**config.mk**
```make
export PLATFORM = asap7
export DESIGN_NAME = opc6_uart
export DESIGN_NICKNAME = d
export VERILOG_FILES = /design/src/rtl/opc6_uart.sv
export SDC_FILE = /design/constraint.sdc
export NUM_CORES = 1
export LEC_CHECK = 0
export BUFFER_PORTS_ARGS = -buffer_cell BUFx2_ASAP7_75t_R
export CAP_MARGIN = 20
export CORE_MARGIN = 1
export CORE_UTILIZATION = 35
export CORNER = WC
export CTS_BUF_LIST = BUFx4_ASAP7_75t_R
export DETAILED_ROUTE_END_ITERATION = 7
export GPL_TIMING_DRIVEN = 1
export PLACE_DENSITY = 0.55
export SETUP_SLACK_MARGIN = 20.0
export SLEW_MARGIN = 40
export SYNTH_ARGS = -nofsm -noshare
export SYNTH_HDL_FRONTEND = slang
export SYNTH_SLANG_ARGS = --single-unit
```
**constraint.sdc**
```tcl
# times in ps, capacitances in fF
create_clock -name clk -period 1630 [get_ports clk]
set_clock_uncertainty 15 [all_clocks]
set_input_delay 81.5 -clock clk [delete_from_list [all_inputs] [get_ports clk]]
set_output_delay 81.5 -clock clk [all_outputs]
set_load 2 [all_outputs]
```
**src/rtl/opc6_uart.sv**
```systemverilog
// opc6 I/O-space UART: 8N1 TX/RX with small FIFOs, baud divisor
// and an active-low level interrupt.
module opc6_uart #(
   parameter logic [15:0] BASE_ADDR  = 16'hFE00,
   parameter int          FIFO_DEPTH = 4,
   parameter logic [15:0] DIV_RESET  = 16'd433
) (
   input  logic        clk,
   input  logic        reset,
   input  logic        clken,
   input  logic [15:0] address,
   input  logic [15:0] wdata,
   input  logic        rnw,
   input  logic        vio,
   output logic [15:0] rdata,
   output logic        int_b,
   output logic        txd,
   input  logic        rxd
);

   localparam int          PW   = $clog2(FIFO_DEPTH);
   localparam logic [PW:0] FULL = (PW+1)'(FIFO_DEPTH);

   typedef enum logic [1:0] {S_IDLE, S_START, S_DATA, S_STOP} st_e;

   logic          sel, acc;
   logic          wr_data, rd_data, rd_stat, wr_ctrl, wr_div;
   logic [1:0]    ctrl_q;
   logic [15:0]   div_q;
   logic          ovr_q, ovr_d, ferr_q, ferr_d, int_b_q, int_b_d;

   logic [7:0]    tx_mem [FIFO_DEPTH];
   logic [PW-1:0] tx_wp_q, tx_rp_q;
   logic [PW:0]   tx_cnt_q;
   logic          tx_push, tx_pop, tx_ne, tx_nf, tx_idle;

   logic [7:0]    rx_mem [FIFO_DEPTH];
   logic [PW-1:0] rx_wp_q, rx_rp_q;
   logic [PW:0]   rx_cnt_q;
   logic          rx_push, rx_pop, rx_ne, rx_nf;

   st_e           tx_st_q, rx_st_q;
   logic [15:0]   tx_tmr_q, rx_tmr_q;
   logic [2:0]    tx_bc_q, rx_bc_q;
   logic [7:0]    tx_sh_q, rx_sh_q;
   logic          txd_q, tx_tick, rx_tick;
   logic          rx_m_q, rx_s_q, rx_p_q;
   logic          rx_stop_smp, rx_good, rx_bad;

   assign sel     = vio && (address[15:2] == BASE_ADDR[15:2]);
   assign acc     = sel && clken;
   assign wr_data = acc && !rnw && (address[1:0] == 2'd0);
   assign rd_data = acc &&  rnw && (address[1:0] == 2'd0);
   assign rd_stat = acc &&  rnw && (address[1:0] == 2'd1);
   assign wr_ctrl = acc && !rnw && (address[1:0] == 2'd2);
   assign wr_div  = acc && !rnw && (address[1:0] == 2'd3);

   assign tx_ne   = tx_cnt_q != '0;
   assign tx_nf   = tx_cnt_q != FULL;
   assign rx_ne   = rx_cnt_q != '0;
   assign rx_nf   = rx_cnt_q != FULL;
   assign tx_tick = tx_tmr_q == 16'd0;
   assign rx_tick = rx_tmr_q == 16'd0;
   assign tx_idle = !tx_ne && (tx_st_q == S_IDLE);

   // Shifter reloads straight from STOP so back-to-back bytes have no gap
   assign tx_pop  = tx_ne &&
                    ((tx_st_q == S_IDLE) || (tx_st_q == S_STOP && tx_tick));
   assign tx_push = wr_data && tx_nf;

   assign rx_stop_smp = (rx_st_q == S_STOP) && rx_tick;
   assign rx_good     = rx_stop_smp && rx_s_q;
   assign rx_bad      = rx_stop_smp && !rx_s_q;
   assign rx_push     = rx_good && rx_nf;
   assign rx_pop      = rd_data && rx_ne;

   assign ovr_d   = (rx_good && !rx_nf) || (ovr_q && !rd_stat);
   assign ferr_d  = rx_bad || (ferr_q && !rd_stat);
   assign int_b_d = !((ctrl_q[0] && rx_ne) || (ctrl_q[1] && !tx_ne));

   always_comb begin
      rdata = 16'h0000;
      if (sel) begin
         unique case (address[1:0])
            2'd0: rdata = {8'h00, rx_ne ? rx_mem[rx_rp_q] : 8'h00};
            2'd1: rdata = {11'd0, ferr_q, tx_idle, ovr_q, tx_nf, rx_ne};
            2'd2: rdata = {14'd0, ctrl_q};
            2'd3: rdata = div_q;
         endcase
      end
   end

   always_ff @(posedge clk or posedge reset) begin
      if (reset) begin
         ctrl_q  <= 2'b00;
         div_q   <= DIV_RESET;
         ovr_q   <= 1'b0;
         ferr_q  <= 1'b0;
         int_b_q <= 1'b1;
      end else begin
         if (wr_ctrl) ctrl_q <= wdata[1:0];
         if (wr_div)  div_q  <= (wdata < 16'd2) ? 16'd1 : wdata;
         ovr_q   <= ovr_d;
         ferr_q  <= ferr_d;
         int_b_q <= int_b_d;
      end
   end

   always_ff @(posedge clk) begin
      if (tx_push) tx_mem[tx_wp_q] <= wdata[7:0];
      if (rx_push) rx_mem[rx_wp_q] <= rx_sh_q;
   end

   always_ff @(posedge clk or posedge reset) begin
      if (reset) begin
         tx_wp_q  <= '0;
         tx_rp_q  <= '0;
         tx_cnt_q <= '0;
         rx_wp_q  <= '0;
         rx_rp_q  <= '0;
         rx_cnt_q <= '0;
      end else begin
         if (tx_push) tx_wp_q <= tx_wp_q + 1'b1;
         if (tx_pop)  tx_rp_q <= tx_rp_q + 1'b1;
         tx_cnt_q <= tx_cnt_q + {{PW{1'b0}}, tx_push}
                              - {{PW{1'b0}}, tx_pop};
         if (rx_push) rx_wp_q <= rx_wp_q + 1'b1;
         if (rx_pop)  rx_rp_q <= rx_rp_q + 1'b1;
         rx_cnt_q <= rx_cnt_q + {{PW{1'b0}}, rx_push}
                              - {{PW{1'b0}}, rx_pop};
      end
   end

   always_ff @(posedge clk or posedge reset) begin
      if (reset) begin
         tx_st_q  <= S_IDLE;
         tx_tmr_q <= 16'd0;
         tx_bc_q  <= 3'd0;
         tx_sh_q  <= 8'h00;
         txd_q    <= 1'b1;
      end else begin
         unique case (tx_st_q)
            S_IDLE: begin
               txd_q <= 1'b1;
               if (tx_pop) begin
                  tx_st_q  <= S_START;
                  tx_sh_q  <= tx_mem[tx_rp_q];
                  tx_tmr_q <= div_q;
                  txd_q    <= 1'b0;
               end
            end
            S_START: begin
               if (tx_tick) begin
                  tx_st_q  <= S_DATA;
                  tx_bc_q  <= 3'd0;
                  tx_tmr_q <= div_q;
                  txd_q    <= tx_sh_q[0];
               end else begin
                  tx_tmr_q <= tx_tmr_q - 16'd1;
               end
            end
            S_DATA: begin
               if (tx_tick) begin
                  tx_tmr_q <= div_q;
                  if (tx_bc_q == 3'd7) begin
                     tx_st_q <= S_STOP;
                     txd_q   <= 1'b1;
                  end else begin
                     tx_bc_q <= tx_bc_q + 3'd1;
                     tx_sh_q <= {1'b0, tx_sh_q[7:1]};
                     txd_q   <= tx_sh_q[1];
                  end
               end else begin
                  tx_tmr_q <= tx_tmr_q - 16'd1;
               end
            end
            S_STOP: begin
               if (tx_tick) begin
                  if (tx_pop) begin
                     tx_st_q  <= S_START;
                     tx_sh_q  <= tx_mem[tx_rp_q];
                     tx_tmr_q <= div_q;
                     txd_q    <= 1'b0;
                  end else begin
                     tx_st_q <= S_IDLE;
                  end
               end else begin
                  tx_tmr_q <= tx_tmr_q - 16'd1;
               end
            end
         endcase
      end
   end

   // rx_p_q holds the previous synchronised level for edge detection
   always_ff @(posedge clk or posedge reset) begin
      if (reset) begin
         rx_m_q   <= 1'b1;
         rx_s_q   <= 1'b1;
         rx_p_q   <= 1'b1;
         rx_st_q  <= S_IDLE;
         rx_tmr_q <= 16'd0;
         rx_bc_q  <= 3'd0;
         rx_sh_q  <= 8'h00;
      end else begin
         rx_m_q <= rxd;
         rx_s_q <= rx_m_q;
         rx_p_q <= rx_s_q;
         unique case (rx_st_q)
            S_IDLE: begin
               if (rx_p_q && !rx_s_q) begin
                  rx_st_q  <= S_START;
                  rx_tmr_q <= (div_q - 16'd1) >> 1;
               end
            end
            S_START: begin
               if (rx_tick) begin
                  rx_st_q  <= rx_s_q ? S_IDLE : S_DATA;
                  rx_bc_q  <= 3'd0;
                  rx_tmr_q <= div_q;
               end else begin
                  rx_tmr_q <= rx_tmr_q - 16'd1;
               end
            end
            S_DATA: begin
               if (rx_tick) begin
                  rx_sh_q  <= {rx_s_q, rx_sh_q[7:1]};
                  rx_tmr_q <= div_q;
                  if (rx_bc_q == 3'd7) rx_st_q <= S_STOP;
                  else                 rx_bc_q <= rx_bc_q + 3'd1;
               end else begin
                  rx_tmr_q <= rx_tmr_q - 16'd1;
               end
            end
            S_STOP: begin
               if (rx_tick) rx_st_q  <= S_IDLE;
               else         rx_tmr_q <= rx_tmr_q - 16'd1;
            end
         endcase
      end
   end

   assign txd   = txd_q;
   assign int_b = int_b_q;

endmodule
```
==> flow_summary.yaml, run 1 <==
sta:
  finalSetupViolCount: 0
  fmax_mhz: 1400
  slew_headroom_pct: 43.4
  hold_viol: 0
  hold_ws_ps: 10.7
  fin_crit_sh_pct: 43.8
  rsz0062_at_grt: "no"
  drv_slew: 0
  timing.final.crit_period_ps: 714
  tns_ps: 0
  worstMarginPinSlew_ps: 181
power:
  leakagePower_nw: 1810
  power_density_nw_per_um2: 1210
  peakVddDrop_mv: 0.538
synthesis:
  synth_top_area_cell: "DFFASRHQNx1"
  synth_seq_cells: 161
  syn_area_um2: 134
  synth_warnings: 1
  synth.yosys.seq_area_share_pct: 41.2
  synth_area_per_cell_um2: 0.138
  synth_cell_type_count: 42
  synth_area_leaders: "DFFASRHQNx1 (27%), DFFHQNx1 (14%), NAND2x1 (6.1%)"
  synth_cells: 977
  yosysTopAreaCellShare_pct: 27.4
floorplanning:
  die_h_um: 21.6
  die_w_um: 21.6
  initial_core_util_pct: 35.4
  ioPinCount: 56
  rows: 72
  dieArea_um2: 466
  core_region_area_um2: 380
setup_path:
  ff2ff_path_depth: 9
  r2r_slack_ps: 916
  cp-end-kind: "register"
  endpoint: "tx_cnt_q[2]"
  critPathLaunch: "tx_tmr_q[0]"
  r2r_start: "tx_tmr_q[0]"
  startpoint_type: "register"
  rr_endpoint: "tx_cnt_q[2]"
  worst-setup-path-type: "register to register"
  path_max_fanout: 12
  cp.arrival_ps: 788
  required_ps: 1704
placement:
  portBuffers: 55
  gp_congestion: 0.559
  dpl-instance-area_um2: 143
  hpwl_um: 2130
route:
  drc: 0
  vias: 9557
  viasPerCell: 7.36
  wl_um: 2950
  drt_iter0_drc: 175
  wl_per_cell_um: 2.27
  ant_nets: 0
  drt-pass1-iter-count: 4
global_route:
  gr-total-overflow: 0
  track_usage_pct: 7.89
  grt_pass1_vias: 8500
  grt_start_max_net_pins: 37
  grt_pass1_wl_um: 4600
clocking:
  clk_latency_ps: 118
  cts_htree_levels: 4
  root_buffer: "BUFx4"
  cts_resized: 0
  cts_buffer_depth: 2
  clkTransAtPathRegs_ps: 39
  cts_sinks: 161
  cts_made_buffers: 17
  cts_tree: "done"
run:
  drv_cap: 0
layout:
  nets: 1182
  stdcell_area_um2: 149
  diodes: 0
  drive_gt1_share_pct: 32.1
  areaGrowthSynthToFinish_pct: 11.0
run_status:
  outcome: "finished clean"
worst_hold_path:
  hold_path.class: "input pin to register"
## cell usage after synthesis
library cell,number
BUFx6f,8
NAND2x1,94
OAI21x1,15
XOR2x1,1
AOI211x1,2
NOR2x2,1
AND2x2,59
OR4x1,10
OA21x2,79
OA211x2,31
NOR3x1,1
AO32x1,16
BUFx3,9
NOR2x1,34
INVx2,1
AND4x1,15
AO21x1,73
OR5x1,6
AOI21x1,64
XNOR2x2,22
DFFHQNx1,64
NAND3x1,3
TIEHIx1,1
BUFx12f,4
XOR2x2,7
OA22x2,1
INVx1,80
FAx1,2
OR3x1,21
AND5x1,7
OAI22x1,6
AND4x2,1
AO221x1,13
OA222x2,1
OR2x2,18
BUFx2,41
AND3x4,1
AOI22x1,6
NAND2x2,2
AND5x2,1
AND3x1,59
DFFASRHQNx1,97
## worst max-delay path, stage by stage (launching register included)
cell and delay (ps):
DFFASRHQNx1 120, AND3x1 89, AND3x1 107, AO21x1 73, AND2x2 55, XOR2x2 47, OR2x2 39, FAx1 34
XNOR2x2 63, XNOR2x2 43
## state kept, by name, indices dropped and copies added, names as in the netlist, 2 cells and up
name,count
ctrl_q,2
div_q,16
rx_bc_q,3
rx_cnt_q,3
rx_mem,32
rx_rp_q,2
rx_sh_q,8
rx_st_q,2
rx_tmr_q,16
rx_wp_q,2
tx_bc_q,3
tx_cnt_q,3
tx_mem,32
tx_rp_q,2
tx_sh_q,8
tx_st_q,2
tx_tmr_q,16
tx_wp_q,2
## cell type report
type | count | area [um^2]
well taps | 144 | 4.20
multi-input cells | 672 | 69.4
tie cells | 97 | 4.24
clock buffers | 20 | 2.04
inverters | 81 | 3.62
clock inverters | 12 | 1.27
flip-flops and latches | 161 | 55.4
fillers | 1955 | 231
repair buffers | 112 | 9.00
## power by group
part / internal, mW / switching (mW) / leakage, nW
logic: 0.0162 / 0.0154 / 1290
clock network: 0.0203 / 0.0347 / 49.9
registers: 0.0866 / 0.00578 / 470
total: 0.123 / 0.0559 / 1810
## logic make-up (layout without fill, tap and decap cells)
group	after synthesis	count (layout)	share of synthesized area (%)
AOI/OAI and AO/OA	307	307	24.9
xor gates and xnor gates	30	30	3.59
DFF	161	161	41.2
adders and majority gates	2	2	0.304
other	1	97	0.0325
and+or+nand+nor	333	333	22.8
buffers and inverters	143	225	7.10
## placed cells by master, fill, tap and decap left out, drive strengths merged, types with 15 or more instances in the layout
cell	Yosys	layout
INV	81	92
OR3	21	21
DFFASRHQN	97	97
AND3	60	60
NAND2	96	96
AND4	16	16
BUF	62	132
XNOR2	22	22
OR2	18	18
OA21	79	79
AOI21	64	64
OA211	31	31
AO21	73	73
NOR2	35	35
AND2	59	59
TIEHI	1	97
AO32	16	16
OAI21	15	15
DFFHQN	64	64
## through the flow
step                      power, mW  setup WS (ps)  utilization, %  cells
after floorplan               0.123            917               -   1073
after global placement        0.127            936            37.2   1215
after detailed placement      0.128            927            37.7   1233
after CTS                     0.182            923            39.1   1291
after global routing          0.187            907            39.3   1299
final                         0.181            916            39.3   1299
## what timing repair did
item	CTS	global route
hold buffers	26	2
setup buffers	0	0
endpoints found under the hold margin	85	2
## routing by layer
metal | wire (um) | vias up | share of wire [%] | GRT usage, %
M1 | - | 3618 | - | -
M2 | 1280 | 5497 | 44 | 20.0
M3 | 1410 | 394 | 48 | 14.9
M4 | 191 | 48 | 6.5 | 1.70
M5 | 61 | 0 | 2.1 | 2.10
M6 | 0 | 0 | 0 | 0
M7 | 0 | - | 0 | 0
## worst min-delay path by stage
stage / start / end / slack (ps) / cells after the start
floorplan: rxd / rx_m_q / 48 / 0
global placement: rx_m_q / rx_s_q / 53 / 1
detailed placement: rx_m_q / rx_s_q / 55 / 1
CTS: wdata[12] / div_q[12] / 1 / 3
global route: wdata[15] / div_q[15] / 0.4 / 3
finish: wdata[15] / div_q[15] / 11 / 3
No activity file was read; power rests on OpenSTA's default activity.
==> inputs of run 2 (changes only) <==
- clock period: 1630 -> 730 ps (I/O delays scaled with it)
==> run 2 against run 1 <==
- non-clock buffer count rose by 36
- maximum frequency rose by 11%
- total power rose by 130%
- sequential share of layout area fell by 0.81 points
- worst setup slack got worse by 830 ps
- worst hold slack got worse by 1.9 ps
- combinational power rose by 130%
- sequential power rose by 120%
- die area did not move
- core utilization rose by 0.87 points
- global-route usage rose by 0.17 points
- critical path type unchanged
- largest cell class unchanged
- largest power group unchanged
- highest routed layer unchanged
==> flow_summary.yaml, run 2 (synthesis gave the netlist of run 1 again) <==
power:
  peakVddDrop_mv: 1.06
  power_density_nw_per_um2: 2700
  leakagePower_nw: 1850
layout:
  layout_common_cells: "BUFx2 (127), DFFASRHQNx1 (97), TIEHIx1 (97)"
  diodes: 0
  top_regs: "rx_mem x32, tx_mem x32"
  nets: 1218
  drive_gt1_share_pct: 34.3
  layout_commonest_cell: "BUFx2"
  areaGrowthSynthToFinish_pct: 13.5
clocking:
  cts_tree: "done"
  cts_htree_levels: 4
  clkTransAtPathRegs_ps: 48
  root_buffer: "BUFx4"
  clk_latency_ps: 119
  cts_sinks: 161
  cts_buffer_depth: 2
  cts_made_buffers: 17
route:
  viasPerCell: 7.27
  drc: 0
  wl_per_cell_um: 2.29
  vias: 9709
  drt-pass1-iter-count: 4
  drt_iter0_drc: 183
  wl_um: 3050
  ant_nets: 0
sta:
  fin_crit_sh_pct: 87.8
  fmax_mhz: 1560
  rsz0062_at_grt: "no"
  tns_ps: 0
  slew_headroom_pct: 48.2
  hold_ws_ps: 8.85
  drv_slew: 0
  worstMarginPinSlew_ps: 166
  timing.final.crit_period_ps: 641
  timing.final.ws_setup_ps: 89.4
  finalSetupViolCount: 0
  hold_viol: 0
floorplanning:
  ioPinCount: 56
  die_w_um: 21.6
  core_region_area_um2: 380
  rows: 72
  dieArea_um2: 466
  initial_core_util_pct: 35.4
  die_h_um: 21.6
setup_path:
  cp_slowest_stage_delay_ps: 120
  cp.arrival_ps: 723
  slowest_stage: "DFFASRHQNx1"
  cp-end-kind: "register"
  critPathBufInv: 0
  worst-setup-path-type: "register to register"
  startpoint_type: "register"
  path_max_fanout: 8
  ff2ff_path_depth: 9
  crit_chain: "AND3x1 -> AND3x1 -> AO21x1 -> AND2x2 -> XOR2x2 -> OR2x2 -> FAx1 -> XNOR2x2 -> XNOR2x2"
  path_depth: 9
  path_delay_family: "simple AND/OR/NAND/NOR gates"
  required_ps: 812
placement:
  hpwl_um: 2130
  portBuffers: 55
  preCtsSetupSlack_ps: 95.4
  gp_congestion: 0.561
worst_hold_path:
  worstHoldPathCells: 4
  hold_path.class: "input pin to register"
run:
  drv_cap: 0
global_route:
  grt_start_max_net_pins: 51
  grt_pass1_wl_um: 4660
  grt_pass1_vias: 8449
  track_usage_pct: 8.06
  gr-total-overflow: 0
run_status:
  outcome: "finished clean"
-- run 2: cell types whose count changed in the layout (fill, tap and decap cells not counted), sizes merged --
cell	before	now
BUF	132	166
INV	92	90
CKINVDC	1	5
-- run 2: final cells by class --
class | count | area (um^2)
well taps | 144 | 4.20
clock buffers | 18 | 1.84
flip-flops and latches | 161 | 55.4
tie cells | 97 | 4.24
multi-input cells | 672 | 69.4
inverters | 81 | 3.62
fillers | 1972 | 228
clock inverters | 14 | 2.51
repair buffers | 148 | 11.3
-- run 2: final timing paths --
| path | from | end | slack, ps |
|---|---|---|---|
| max in group asynchronous | reset | div_q[5] | 530 |
| worst max-delay path | tx_tmr_q[0] | tx_cnt_q[2] | 89 |
| worst max register to register | tx_tmr_q[0] | tx_cnt_q[2] | 89 |
| min in group asynchronous | reset | rx_s_q | 11 |
| worst min register to register | rx_m_q | rx_s_q | 52 |
| worst min-delay path | wdata[2] | div_q[2] | 9 |
-- run 2: metrics by stage --
stage / std cells / util (%) / power [mW] / cell area (um^2)
2_1_floorplan: 1073 / - / 0.272 / 139
3_3_place_gp: 1224 / 37.4 / 0.282 / 142
3_5_place_dp: 1236 / 37.6 / 0.282 / 143
4_1_cts: 1325 / 39.9 / 0.412 / 152
5_1_grt: 1335 / 40.1 / 0.425 / 153
6_report: 1335 / 40.1 / 0.411 / 153
-- run 2: where the power goes --
part           switching, mW  total, mW  internal (mW)
combinational         0.0361     0.0743         0.0369
sequential            0.0125      0.206          0.193
clock                 0.0854      0.131         0.0453
total                  0.134      0.411          0.275
-- run 2: worst min-delay path: cells and delay by family --
kind / cells / cell delay, ps
buffers and inverters: 3 / 99
AO/OA/AOI/OAI: 1 / 40
-- run 2: per-layer routing --
metal / global-route usage [%] / wire length [um]
M2: 19.9 / 1320
M3: 15.9 / 1500
M4: 2.10 / 184
M5: 1.46 / 45
M6: 0 / 0
M7: 0 / 0
-- run 2: repair_timing --
| item | CTS | global route |
|---|---|---|
| hold endpoints to repair | 100 | 4 |
| hold buffers | 57 | 4 |
| endpoints found under the setup margin | 0 | 0 |
| setup buffers | 0 | 0 |
